$ cat config.mk
export PLATFORM = ihp-sg13g2
export DESIGN_NAME = ram_port_arbiter
export DESIGN_NICKNAME = d
export VERILOG_FILES = /design/src/rtl/ram_port_arbiter.sv
export SDC_FILE = /design/constraint.sdc
export NUM_CORES = 1
export LEC_CHECK = 0
export BUFFER_PORTS_ARGS = -buffer_cell sg13g2_buf_2
export CORE_MARGIN = 17
export CORE_UTILIZATION = 40
export DETAILED_ROUTE_END_ITERATION = 16
export GPL_TIMING_DRIVEN = 0
export PLACE_DENSITY = 0.69
export SLEW_MARGIN = 5
export SYNTH_ARGS = -nofsm -noshare
export SYNTH_HDL_FRONTEND = slang
export SYNTH_SLANG_ARGS = --single-unit
export TNS_END_PERCENT = 50
$ cat constraint.sdc
create_clock -name CLK -period 4.18 [get_ports CLK]
set_clock_uncertainty 0.2 [all_clocks]
set_input_delay 0.836 -clock CLK [delete_from_list [all_inputs] [get_ports CLK]]
set_output_delay 0.836 -clock CLK [all_outputs]
set_load 0.05 [all_outputs]
$ cat src/rtl/ram_port_arbiter.sv
// Two-requester arbiter for a dual-port RAM: one read and one write granted per cycle, round-robin per port.
// Optional RAM_ARB_BYPASS_EN forwards same-cycle same-address write data to the read return.
module ram_port_arbiter #(
    parameter int unsigned AddressSize = 15,
    parameter int unsigned WordSize    = 8
) (
    input  logic                   CLK,
    input  logic                   RST,
    input  logic                   Req0,
    input  logic                   WE0,
    input  logic [AddressSize:0]   Addr0,
    input  logic [WordSize-1:0]    WData0,
    output logic                   Gnt0,
    output logic                   RValid0,
    input  logic                   Req1,
    input  logic                   WE1,
    input  logic [AddressSize:0]   Addr1,
    input  logic [WordSize-1:0]    WData1,
    output logic                   Gnt1,
    output logic                   RValid1,
    output logic [WordSize-1:0]    RData,
    output logic                   WErr,
    output logic [AddressSize:0]   RamAddrIN,
    output logic [WordSize-1:0]    RamDataIN,
    output logic                   RamWE,
    output logic [AddressSize-1:0] RamAddrOut,
    input  logic [WordSize-1:0]    RamDataOut
);

    localparam int unsigned AW = AddressSize + 1;
    localparam int unsigned RW = AddressSize;
    localparam int unsigned DW = WordSize;

    logic          rd_ptr_q, rd_ptr_d;
    logic          wr_ptr_q, wr_ptr_d;
    logic          rd_pend_q, rd_pend_d;
    logic          rd_owner_q, rd_owner_d;
    logic          werr_q, werr_d;
    logic [DW-1:0] rdata_q, rdata_d;
    logic [RW-1:0] ram_addr_out_q, ram_addr_out_d;

    logic          rd_req0, rd_req1, wr_req0, wr_req1;
    logic          rd_gnt0, rd_gnt1, wr_gnt0, wr_gnt1;
    logic          rd_any, wr_any;
    logic [RW-1:0] rd_addr;
    logic [AW-1:0] wr_addr;
    logic [DW-1:0] wr_data;
    logic          rvalid0_c, rvalid1_c;
    logic [DW-1:0] rd_ret;

`ifdef RAM_ARB_BYPASS_EN
    logic          byp_q, byp_d;
    logic [DW-1:0] byp_data_q, byp_data_d;
`endif

    // Arbitration, RAM drive and read-return selection
    always_comb begin
        rd_req0 = Req0 & ~WE0 & ~RST;
        rd_req1 = Req1 & ~WE1 & ~RST;
        wr_req0 = Req0 &  WE0 & ~RST;
        wr_req1 = Req1 &  WE1 & ~RST;

        rd_gnt0 = rd_req0 & (~rd_req1 | ~rd_ptr_q);
        rd_gnt1 = rd_req1 & (~rd_req0 |  rd_ptr_q);
        wr_gnt0 = wr_req0 & (~wr_req1 | ~wr_ptr_q);
        wr_gnt1 = wr_req1 & (~wr_req0 |  wr_ptr_q);

        // Pointer moves to the loser only on contention
        rd_ptr_d = (rd_req0 & rd_req1) ? ~rd_ptr_q : rd_ptr_q;
        wr_ptr_d = (wr_req0 & wr_req1) ? ~wr_ptr_q : wr_ptr_q;

        rd_any  = rd_gnt0 | rd_gnt1;
        wr_any  = wr_gnt0 | wr_gnt1;
        rd_addr = rd_gnt1 ? Addr1[RW-1:0] : Addr0[RW-1:0];
        wr_addr = wr_gnt1 ? Addr1 : Addr0;
        wr_data = wr_gnt1 ? WData1 : WData0;

        ram_addr_out_d = rd_any ? rd_addr : ram_addr_out_q;
        rd_pend_d      = rd_any;
        rd_owner_d     = rd_gnt1;
        werr_d         = wr_any & ~wr_addr[AW-1];

        rvalid0_c = rd_pend_q & ~rd_owner_q & ~RST;
        rvalid1_c = rd_pend_q &  rd_owner_q & ~RST;

`ifdef RAM_ARB_BYPASS_EN
        byp_d      = rd_any & wr_any & wr_addr[AW-1] & (wr_addr[RW-1:0] == rd_addr);
        byp_data_d = wr_data;
        rd_ret     = byp_q ? byp_data_q : RamDataOut;
`else
        rd_ret     = RamDataOut;
`endif

        rdata_d = (rvalid0_c | rvalid1_c) ? rd_ret : rdata_q;
    end

    always_ff @(posedge CLK) begin
        if (RST) begin
            rd_ptr_q       <= 1'b0;
            wr_ptr_q       <= 1'b0;
            rd_pend_q      <= 1'b0;
            rd_owner_q     <= 1'b0;
            werr_q         <= 1'b0;
            rdata_q        <= '0;
            ram_addr_out_q <= '0;
`ifdef RAM_ARB_BYPASS_EN
            byp_q          <= 1'b0;
            byp_data_q     <= '0;
`endif
        end else begin
            rd_ptr_q       <= rd_ptr_d;
            wr_ptr_q       <= wr_ptr_d;
            rd_pend_q      <= rd_pend_d;
            rd_owner_q     <= rd_owner_d;
            werr_q         <= werr_d;
            rdata_q        <= rdata_d;
            ram_addr_out_q <= ram_addr_out_d;
`ifdef RAM_ARB_BYPASS_EN
            byp_q          <= byp_d;
            byp_data_q     <= byp_data_d;
`endif
        end
    end

    assign Gnt0       = rd_gnt0 | wr_gnt0;
    assign Gnt1       = rd_gnt1 | wr_gnt1;
    assign RValid0    = rvalid0_c;
    assign RValid1    = rvalid1_c;
    assign RData      = rdata_d;
    assign WErr       = werr_q & ~RST;
    assign RamAddrIN  = wr_addr;
    assign RamDataIN  = wr_data;
    assign RamWE      = wr_any & wr_addr[AW-1];
    assign RamAddrOut = ram_addr_out_d;

endmodule

# ---- Word-level counts from Yosys, hierarchy flattened
# Cells that the tools add are included.
# W data, S select, Z words.
dict set report totals {
  regBits 28
  input_bits 62
  out_inout_bits 53
  elab_cells 53
}
dict set report classes {
  mux 5
  n_bitwise 41
}
# op count
set ops {}
lappend ops {{$mux W15} 2}
lappend ops {{$and A1 B1 Y1} 21}
lappend ops {{$mux W16} 1}
lappend ops {{$mux W8} 2}
lappend ops {{$not A1 Y1} 11}
lappend ops {{$or A1 B1 Y1} 9}

# ---- Longest topological paths before layout
# Gate-level depths: netlist of run 1.
dict set report logic_depth {
  depth_word 8
  mapped_depth 8
  mapped_depth_nobuf 5
}

# ---- Worst setup path before layout of run 1
# No wires, ideal clock.
dict set report synth_path {
  path_kind {input port to output port}
  start {input port RST}
  end {output port RamWE}
  arrival_time_ns 1.810
  required_time_ns 3.144
  path_slack_ns 1.334
  path_stages 5
  n_path_buf 1
  cell_sequence {buf_8 > nand2b_2 > nor3_2 > mux2_2 > and2_1}
}
dict set report synth_between {
  elab_chain_cells 7
  word_cells_on_any_way 12
  cone_classes {1 x mux; 11 x bitwise}
}
# item line_no
set synth_rtl {}
lappend synth_rtl {{start, declared} 8} ;# input logic RST,
lappend synth_rtl {{$not A1 Y1 (*)} {60, 61}}
lappend synth_rtl {{$and A1 B1 Y1} 60} ;# wr_req0 = Req0 & WE0 & ~RST;
lappend synth_rtl {{$not A1 Y1} 66} ;# wr_gnt1 = wr_req1 & (~wr_req0 | wr_ptr_q);
lappend synth_rtl {{$or A1 B1 Y1} 66}
lappend synth_rtl {{$and A1 B1 Y1 (*)} 66}
lappend synth_rtl {{$mux W16 (*)} 75} ;# wr_addr = wr_gnt1 ? Addr1 : Addr0;
lappend synth_rtl {{via RamAddrIN[15]} 23} ;# output logic [AddressSize:0] RamAddrIN,
lappend synth_rtl {{$and A1 B1 Y1 (*)} 133} ;# assign RamWE = wr_any & wr_addr[AW-1];
lappend synth_rtl {{end, declared} 25} ;# output logic RamWE,
# The timed path passes the listed nets; every way through them passes the cells marked *.

# ---- Worst setup path after layout of run 1
dict set report layout_path {
  start {input port RST}
  end {output port RamAddrIN[14]}
}
dict set report layout_between {
  elab_chain_cells 6
  word_cells_on_any_way 7
  cone_classes {1 x mux; 6 x bitwise}
}
# item line_no
set layout_rtl {}
lappend layout_rtl {{$not A1 Y1 (*)} {60, 61}}
lappend layout_rtl {{$and A1 B1 Y1} 60}
lappend layout_rtl {{$not A1 Y1} 66}
lappend layout_rtl {{$or A1 B1 Y1} 66}
lappend layout_rtl {{$and A1 B1 Y1 (*)} 66}
lappend layout_rtl {{$mux W16 (*)} 75}
lappend layout_rtl {{end, declared} 23}
# Every way passes the cells marked *; elsewhere a longest branch is shown, timed or not.

==> results of run 1 <==
[layer usage]
metal	GRT usage, %	routed length [µm]	part of all wire, %
Metal2	19.8	5090	58
Metal5	0	0	0
Metal3	11.3	3600	41
Metal4	0	129	1.5
[through the flow]
step / cells / hold WS [ps]
global placement: 350 / 90.1
finish: 367 / 111
detailed placement: 362 / 97.7
global route: 367 / 130
CTS: 367 / 112
floorplan: 237 / 77.6
[worst reg2reg max path, delay by kind of cell, from the launching register on]
| kind | cells | stage delay [ps] |
|---|---|---|
| AOI/OAI and AO/OA | 2 | 260 |
| buffers and inverters | 3 | 470 |
| DFF | 1 | 220 |
| and+or+nand+nor | 2 | 200 |
[state kept, by name, indices dropped and copies added (netlist names)]
| signal | flops |
|---|---|
| rd_pend_q | 1 |
| rd_ptr_q | 1 |
| rd_owner_q | 1 |
| ram_addr_out_q | 15 |
| werr_q | 1 |
| rdata_q | 8 |
| wr_ptr_q | 1 |
[kinds of logic after synthesis]
| family | after synthesis | share of synthesized area [%] |
|---|---|---|
| mux | 32 | 17.2 |
| other cells | 1 | 0.215 |
| xor+xnor | 2 | 0.859 |
| buf+inv | 20 | 7.73 |
| flops | 28 | 40.6 |
| compound gates | 55 | 14.9 |
| simple gates | 72 | 18.5 |
[power by group through the flow]
stage	registers, mW	logic, mW	clock network (mW)
2_1_floorplan	0.384	0.112	0
3_3_place_gp	0.384	0.168	0
3_5_place_dp	0.385	0.172	0
4_1_cts	0.379	0.172	0.103
5_1_grt	0.380	0.183	0.112
6_report	0.380	0.171	0.0986
[cell type report]
| type | count | share of cell area (%) |
|---|---|---|
| clock buffers | 5 | 1.52 |
| plain buffers | 16 | 4.99 |
| tie cells | 28 | 4.27 |
| multi-input cells | 161 | 36.5 |
| inverters | 4 | 0.495 |
| repair buffers | 125 | 23.4 |
| flip-flops and latches | 28 | 28.8 |
[cells in the mapped netlist, drive strengths merged]
| master | count | area (µm²) |
|---|---|---|
| nand2b | 12 | 114 |
| mux2 | 32 | 582 |
| buf | 16 | 238 |
| a21oi | 39 | 354 |
| tiehi | 1 | 7.26 |
| o21ai | 15 | 136 |
| nand2 | 25 | 181 |
| nor3 | 1 | 16.3 |
| nor2 | 5 | 39.9 |
| xnor2 | 1 | 14.5 |
| and2 | 18 | 163 |
| nor2b | 4 | 36.3 |
| nand4 | 1 | 10.9 |
| xor2 | 1 | 14.5 |
| inv | 4 | 23.6 |
| a21o | 1 | 12.7 |
| or2 | 3 | 27.2 |
| and4 | 1 | 14.5 |
| nand3b | 1 | 12.7 |
| dfrbpq | 28 | 1370 |
| nand3 | 1 | 9.07 |
[path summary, 6_finish.rpt]
check	start	endpoint	slack [ps]	cells past startpoint
worst min register to register	rdata_q[5]$_SDFF_PP0_	rdata_q[5]$_SDFF_PP0_	110	2
worst max register to register	rd_ptr_q$_SDFFE_PP0P_	ram_addr_out_q[5]$_SDFF_PP0_	2720	7
worst min-delay path	rdata_q[5]$_SDFF_PP0_	rdata_q[5]$_SDFF_PP0_	110	2
worst max-delay path	RST	RamAddrIN[14]	1010	7
[cells in the final DEF (no fill, tap or decap)]
master and n:
or2_1 3, a21o_1 1, nand2b_1 11, and4_1 1, nor2b_1 4, inv_2 1
inv_1 3, xnor2_1 1, xor2_1 1, buf_2 114, buf_8 6, nand3_1 1
nor2_1 4, mux2_2 1, tiehi 28, buf_1 18, nand3b_1 1, buf_4 8
nor3_2 1, dfrbpq_1 28, nand2b_2 1, a21oi_1 39, nor2_2 1, nand4_1 1
mux2_1 31, nand2_1 25, o21ai_1 15, and2_1 18
==> out/metrics.cfg, run 1 <==
[power]
power.leakage_nw = 221
p_total_mw = 0.649
power.share.sequential_pct = 58.5
peakVddDrop_mv = 1.60
clkPwrFrac_pct = 15.2
powerDensity_nw_per_um2 = 136
combPwrFrac_pct = 26.3
p_int_mw = 0.486
p_sw_share_pct = 25.1
p_switching_mw = 0.163

[global_routing]
overflow = 0
grt_pass1_vias = 1966
grt_pass1_wl_um = 13000
antenna_found_initial = 0
grt_use_total_pct = 7.53
grt_max_degree = 9

[final_layout]
fillerInstances = 470
final_core_util_pct = 60.0
multiInputGateArea_um2 = 1740
area_delta_synth_final_pct = 40.8
antenna-diode-count = 0
final_nets = 431
ff_latch_area_um2 = 1370
drive_gt1_share_pct = 36.2
stdcell_area_um2 = 4760

[sta]
slew_viol_final = 0
finalSetupViolCount = 0
worstMarginPinSlew_ps = 414
slew_headroom_pct = 83.5
drv_fanout = 0
rsz0062_at_grt = false
final-hold-violation-count = 0
min_period_ps = 3170
fin_setup_tns_ps = 0
fmax_mhz = 316
timing.final.ws_setup_ps = 1010
finalCritPeriodShare_pct = 75.7

[placed_design]
place_area_um2 = 4690
dpl_worst_slack_ps = 964
gp_congestion = 0.572
hpwl_um = 7460
port_buffers = 113

[detailed_routing]
wl_per_cell_um = 24.0
drtAntennaViolNets = 0
drt_wl_total_um = 8830
vias = 1816
drc = 0
drt_pass1_iterations = 4
viasPerCell = 4.95
drtIter0Drc = 79

[setup_path]
crit_top_cell = buf_8
cp.arrival_ps = 2130
slowest_stage = nor3_2
path_buf_inv = 4
crit_fanout = 8
crit_family = buffers and inverters
end_kind = output port
critPathKind = input pin to output port
startpoint_type = input pin
cp_slowest_stage_delay_ps = 350
crit_required_ps = 3140
path_cells = buf_8 -> nand2b_2 -> nor3_2 -> buf_8 -> buf_1 -> mux2_1 -> buf_2

[clocking]
htree_levels = 2
numCtsBuffers = 5
clock_path_buffers = 2
cts_root_buf = buf_4
cts.hold.buffers_added = 0
path_clk_slew_ps = 40
cts_setup_buffers = 0
cts_tree = built
clkSinkCount = 28
clk_latency_ps = 190
ctsResizeCount = 0

[floorplan]
tapCellCount = 0
die_y_um = 126
core_um2 = 7930
ios = 115
die_w_um = 126
dieArea_um2 = 15900
start_util_pct = 42.6
num_rows = 23

[flow_run]
max-cap-violations = 0

[synthesis]
synth_area_um2 = 3380
ys_types = 28
synth_warnings = 1
ys_seq_elements = 28
avgSynthCellArea_um2 = 16.1
yosysSeqAreaShare_pct = 40.6
synth_cells = 210

[min_path]
hold_path.class = flip-flop to flip-flop

[status]
status = complete, no violations

No activity file was read; power rests on OpenSTA's default activity.
==> run 2, diff against run 1 <==
--- a/config.mk
+++ b/config.mk
@@ -10,7 +10,7 @@
 export CORE_UTILIZATION = 40
 export DETAILED_ROUTE_END_ITERATION = 16
 export GPL_TIMING_DRIVEN = 0
-export PLACE_DENSITY = 0.69
+export PLACE_DENSITY = 0.72
 export SLEW_MARGIN = 5
 export SYNTH_ARGS = -nofsm -noshare
 export SYNTH_HDL_FRONTEND = slang
==> constraint.sdc (replaced) <==
create_clock -name CLK -period 2.85 [get_ports CLK]
set_clock_uncertainty 0.2 [all_clocks]
set_input_delay 0.57 -clock CLK [delete_from_list [all_inputs] [get_ports CLK]]
set_output_delay 0.57 -clock CLK [all_outputs]
set_load 0.05 [all_outputs]
==> run 2 against run 1 <==
Compared with the run above: global-route usage down 0.097 points; hold slack about the same; sequential power up 47%; non-clock buffer count unchanged; final cell count unchanged; clock-buffer cell count unchanged; core utilization unchanged; critical path depth unchanged; setup slack worse by 810 ps.
==> out/metrics.cfg, run 2 (synthesis results as in run 1) <==
[status]
status = complete, no violations

[final_layout]
area_delta_synth_final_pct = 40.8  ; unchanged
largest_reg_flops = 15  ; unchanged
final_common_cell = buf_2
antenna-diode-count = 0  ; unchanged
multiInputGateArea_um2 = 1740  ; unchanged
top_regs = ram_addr_out_q x15, rdata_q x8
final_cell_mix = buf_2, a21oi_1, mux2_1, dfrbpq_1, tiehi
max_flop_register = ram_addr_out_q
fillerInstances = 452  ; -3.8%
final_nets = 431  ; unchanged
drive_gt1_share_pct = 36.2  ; unchanged
ff_latch_area_um2 = 1370  ; unchanged

[setup_path]
crit_top_cell = buf_8
path_cells = buf_8 -> nand2b_2 -> nor3_2 -> buf_8 -> buf_1 -> mux2_1 -> buf_2
cp.arrival_ps = 1870  ; -260 ps
end_kind = output port
crit_family = buffers and inverters
critPathKind = input pin to output port
path_buf_inv = 4  ; unchanged
cp_slowest_stage_delay_ps = 350  ; about the same
crit_required_ps = 2080  ; -1060 ps
crit_fanout = 8  ; unchanged
startpoint_type = input pin
slowest_stage = nor3_2

[power]
power.leakage_nw = 225  ; +2.0%
p_sw_share_pct = 25.2  ; +0.14 points
peakVddDrop_mv = 2.12  ; +32%
p_int_mw = 0.713  ; +47%
p_switching_mw = 0.241  ; +48%
power.share.sequential_pct = 58.4  ; about the same
combPwrFrac_pct = 26.4  ; about the same
powerDensity_nw_per_um2 = 200  ; +47%
p_total_mw = 0.954  ; +47%
clkPwrFrac_pct = 15.2  ; about the same

[sta]
finalCritPeriodShare_pct = 92.7
rsz0062_at_grt = false
worstMarginPinSlew_ps = 409  ; -5.72 ps
final-hold-violation-count = 0  ; unchanged
slew_headroom_pct = 83.7  ; +0.23 points
min_period_ps = 2640
slew_viol_final = 0  ; unchanged
finalSetupViolCount = 0  ; unchanged
drv_fanout = 0  ; unchanged
fmax_mhz = 379
fin_setup_tns_ps = 0  ; unchanged
hold_slack_ps = 111  ; +0.195 ps

[clocking]
clkSinkCount = 28  ; unchanged
htree_levels = 2  ; unchanged
numCtsBuffers = 5  ; unchanged
ctsResizeCount = 0  ; unchanged
clk_latency_ps = 190  ; about the same
cts_tree = built
clock_path_buffers = 2  ; unchanged
cts_root_buf = buf_4
path_clk_slew_ps = 50  ; about the same
cts_setup_buffers = 0  ; unchanged
cts.hold.buffers_added = 0  ; unchanged

[placed_design]
hpwl_um = 7480  ; +0.21%
port_buffers = 113  ; unchanged
gp_congestion = 0.577  ; +0.86%

[global_routing]
grt_pass1_wl_um = 13100  ; +0.55%
overflow = 0  ; unchanged
antenna_found_initial = 0  ; unchanged
grt_max_degree = 9  ; unchanged
grt_pass1_vias = 1987  ; +1.1%
grt_use_total_pct = 7.43  ; -0.097 points

[detailed_routing]
viasPerCell = 5.14  ; +3.8%
drc = 0  ; unchanged
drtIter0Drc = 114  ; +44%
vias = 1885  ; +3.8%
drt_pass1_iterations = 4  ; unchanged
drtAntennaViolNets = 0  ; unchanged
wl_per_cell_um = 23.9  ; -0.53%
drt_wl_total_um = 8780  ; -0.53%

[floorplan]
ios = 115  ; unchanged
die_y_um = 126  ; unchanged
tapCellCount = 0  ; unchanged
die_w_um = 126  ; unchanged
num_rows = 23  ; unchanged
start_util_pct = 42.6  ; unchanged
core_um2 = 7930  ; unchanged
dieArea_um2 = 15900  ; unchanged

[min_path]
hold_path.class = flip-flop to flip-flop

[flow_run]
max-cap-violations = 0  ; unchanged

==> run 2: cell counts in the layout (fill, tap and decap cells not counted) <==
Identical to the previous run, type by type.
==> run 2: stage by stage <==
step / instances / utilization [%] / instance area (µm²) / setup slack (ps)
final: 367 / 60.0 / 4760 / 209
after global routing: 367 / 60.0 / 4760 / 108
after CTS: 367 / 60.0 / 4760 / 181
after floorplan: 237 / - / 3580 / 536
after global placement: 350 / 58.0 / 4600 / 450
after detailed placement: 362 / 59.1 / 4690 / 190
==> run 2: power by group through the flow <==
stage,Clock (mW),Combinational [mW],Sequential (mW)
after global placement,0,0.246,0.564
after CTS,0.149,0.253,0.556
after global routing,0.163,0.268,0.557
after detailed placement,0,0.252,0.564
after floorplan,0,0.164,0.563
final,0.145,0.252,0.557
==> run 2: final timing paths <==
path / startpoint / to / slack, ps / depth (start not counted)
worst max-delay path: RST / RamAddrIN[14] / 210 / 7
worst min-delay path: rdata_q[7]$_SDFF_PP0_ / rdata_q[7]$_SDFF_PP0_ / 110 / 2
worst max register to register: rd_ptr_q$_SDFFE_PP0P_ / ram_addr_out_q[11]$_SDFF_PP0_ / 1400 / 7
worst min register to register: rdata_q[7]$_SDFF_PP0_ / rdata_q[7]$_SDFF_PP0_ / 110 / 2
==> run 2: layer usage <==
layer	vias to the layer above	routed length (µm)	GRT usage [%]
Metal3	38	3540	11.0
Metal5	-	0	0
Metal2	826	5040	19.8
Metal1	1021	-	-
Metal4	0	195	0
==> run 2: area by class of cell <==
cell class	instances	share of cell area, %
tie cells	28	4.27
flip-flops and latches	28	28.8
plain buffers	16	4.99
repair buffers	125	23.4
multi-input cells	161	36.5
inverters	4	0.495
clock buffers	5	1.52
==> run 2: worst register-to-register path, stage delays in order, from the launching register on <==
cell and delay (ps):
dfrbpq_1 210, or2_1 90, buf_1 160, buf_4 150, buf_1 170, a21oi_1 110, o21ai_1 150, and2_1 110
==> run 3, diff against run 2 <==
--- a/config.mk
+++ b/config.mk
@@ -11,6 +11,7 @@
 export DETAILED_ROUTE_END_ITERATION = 16
 export GPL_TIMING_DRIVEN = 0
 export PLACE_DENSITY = 0.72
+export SETUP_SLACK_MARGIN = 0.5
 export SLEW_MARGIN = 5
 export SYNTH_ARGS = -nofsm -noshare
 export SYNTH_HDL_FRONTEND = slang
==> run 3 against run 2 <==
Compared with the run above: critical path depth up 1; fmax is 13% higher; hold slack is essentially flat; combinational power grew 7%; sequential cell count unchanged; first-iteration DRC count rose by 21%; via count rose by 1.8%; die area unchanged; critical endpoint is now RamAddrIN[4]; core utilization rose by 3.8 points; non-clock buffer count is 15 higher; final cell count increased by 4.1%; clock power about the same.
==> out/metrics.cfg, run 3 (synthesis results as in run 1) <==
[final_layout]
final_cell_mix = buf_2, a21oi_1, mux2_1, dfrbpq_1, tiehi
top_regs = ram_addr_out_q x15, rdata_q x8
final_common_cell = buf_2
max_flop_register = ram_addr_out_q
antenna-diode-count = 0  ; unchanged
fillerInstances = 432  ; -4.4%
area_delta_synth_final_pct = 49.7
drive_gt1_share_pct = 38.7  ; +2.5 points
final_nets = 446  ; +3.5%
largest_reg_flops = 15  ; unchanged

[setup_path]
crit_fanout = 8  ; unchanged
crit_required_ps = 2080  ; about the same
cp-startpoint = RST
slowest_stage = mux2_1
cp_slowest_stage_delay_ps = 190  ; -160 ps
crit_family = buffers and inverters
path_buf_inv = 5  ; +1
startpoint_type = input pin
crit_top_cell = buf_8
end_kind = output port
rr_startpoint = rd_ptr_q$_SDFFE_PP0P_
path_cells = buf_8 -> nand2b_2 -> nor3_2 -> buf_8 -> buf_8 -> buf_2 -> mux2_1 -> buf_2
critPathKind = input pin to output port
cp.arrival_ps = 1560  ; -310 ps

[sta]
fin_setup_tns_ps = 0  ; unchanged
finalSetupViolCount = 0  ; unchanged
final-hold-violation-count = 0  ; unchanged
finalCritPeriodShare_pct = 81.7  ; -11 points
min_period_ps = 2330  ; -312 ps
slew_headroom_pct = 91.7  ; +8.0 points
slew_viol_final = 0  ; unchanged
rsz0062_at_grt = true
timing.final.ws_setup_ps = 521  ; +312 ps
worstMarginPinSlew_ps = 207  ; -201 ps
drv_fanout = 0  ; unchanged
fmax_mhz = 429  ; +13%

[global_routing]
overflow = 0  ; unchanged
grt_pass1_vias = 1994  ; +0.35%
grt_max_degree = 9  ; unchanged
grt_use_total_pct = 7.53  ; +0.10 points
grt_pass1_wl_um = 13300  ; +1.4%
antenna_found_initial = 0  ; unchanged

[clocking]
clock_path_buffers = 2  ; unchanged
cts_tree = built
numCtsBuffers = 5  ; unchanged
clkSinkCount = 28  ; unchanged
htree_levels = 2  ; unchanged
path_clk_slew_ps = 50  ; about the same
cts_root_buf = buf_4
clk_latency_ps = 200  ; about the same

[floorplan]
die_y_um = 126  ; unchanged
die_w_um = 126  ; unchanged
num_rows = 23  ; unchanged
dieArea_um2 = 15900  ; unchanged
ios = 115  ; unchanged
start_util_pct = 42.6  ; unchanged
tapCellCount = 0  ; unchanged
core_um2 = 7930  ; unchanged

[detailed_routing]
metal3_length_um = 3600  ; +1.6%
vias = 1918  ; +1.8%
wl_per_cell_um = 23.8  ; -0.42%
drc = 0  ; unchanged
drt_wl_total_um = 9100  ; +3.6%
wl_metal4_um = 214  ; +9.7%
drt_pass1_iterations = 4  ; unchanged
drtIter0Drc = 138  ; +21%
drtAntennaViolNets = 0  ; unchanged
viasPerCell = 5.02  ; -2.2%
routedLengthmetal2_um = 5290  ; +4.9%

[min_path]
hold_path.class = flip-flop to flip-flop
worstHoldStart = rdata_q[7]$_SDFF_PP0_

[placed_design]
dpl_worst_slack_ps = 190  ; unchanged
gp_congestion = 0.577  ; unchanged
hpwl_um = 7480  ; unchanged
port_buffers = 113  ; unchanged

[power]
power.share.sequential_pct = 57.2  ; -1.2 points
p_int_mw = 0.727  ; +2.0%
p_sw_share_pct = 25.3  ; +0.096 points
peakVddDrop_mv = 1.70  ; -20%
p_switching_mw = 0.247  ; +2.5%
powerDensity_nw_per_um2 = 192  ; -3.9%
power.leakage_nw = 214  ; -5.0%
clkPwrFrac_pct = 15.1  ; about the same
combPwrFrac_pct = 27.7  ; +1.3 points

[flow_run]
max-cap-violations = 0  ; unchanged

[status]
status = complete, no violations

run 3: layout make-up:
| class | count | area (µm²) | share of cell area (%) |
|---|---|---|---|
| inverter | 4 | 23.6 | 0.466 |
| timing repair buffer | 140 | 1360 | 26.9 |
| clock buffer | 5 | 72.6 | 1.43 |
| buffer | 16 | 265 | 5.24 |
| multi-input combinational | 161 | 1760 | 34.8 |
| tie | 28 | 203 | 4.02 |
| sequential | 28 | 1370 | 27.1 |
run 3: through the flow:
step	std cells	hold WS (ps)	utilization [%]	total power, mW	cell area (µm²)
final	382	111	63.8	0.974	5060
after global routing	382	130	63.8	1.01	5060
after CTS	371	115	61.1	0.963	4840
after detailed placement	362	101	59.1	0.816	4690
after global placement	350	90.7	58.0	0.809	4600
after floorplan	237	77.6	-	0.727	3580
run 3: final timing paths:
| check | endpoint | slack, ps | cells after the start |
|---|---|---|---|
| worst max-delay path | RamAddrIN[4] | 520 | 8 |
| worst max register to register | ram_addr_out_q[13]$_SDFF_PP0_ | 1490 | 9 |
| worst min-delay path | rdata_q[7]$_SDFF_PP0_ | 110 | 2 |
| worst min register to register | rdata_q[7]$_SDFF_PP0_ | 110 | 2 |
run 3: tightest hold or removal path: stages, from the launching register on:
cell	delay (ps)
dfrbpq_1	190
nand2b_1	40
a21oi_1	60
run 3: power by group through the flow:
stage | sequential, mW | combinational (mW) | clock, mW
4_1_cts | 0.556 | 0.257 | 0.149
6_report | 0.557 | 0.270 | 0.147
3_5_place_dp | 0.564 | 0.252 | 0
5_1_grt | 0.557 | 0.287 | 0.166
3_3_place_gp | 0.564 | 0.246 | 0
2_1_floorplan | 0.563 | 0.164 | 0
run 3: timing repair:
action | 4_1_cts | 5_1_grt
setup buffers | 4 | 11
hold buffers | 0 | 0
endpoints found under the setup margin | 36 | 33
pin swaps | 4 | 7
gates resized for setup | 11 | 24
run 3: per-layer routing:
layer	global-route usage, %	part of all wire [%]
Metal3	10.9	40
Metal4	0	2.4
Metal2	20.4	58
Metal5	0	0
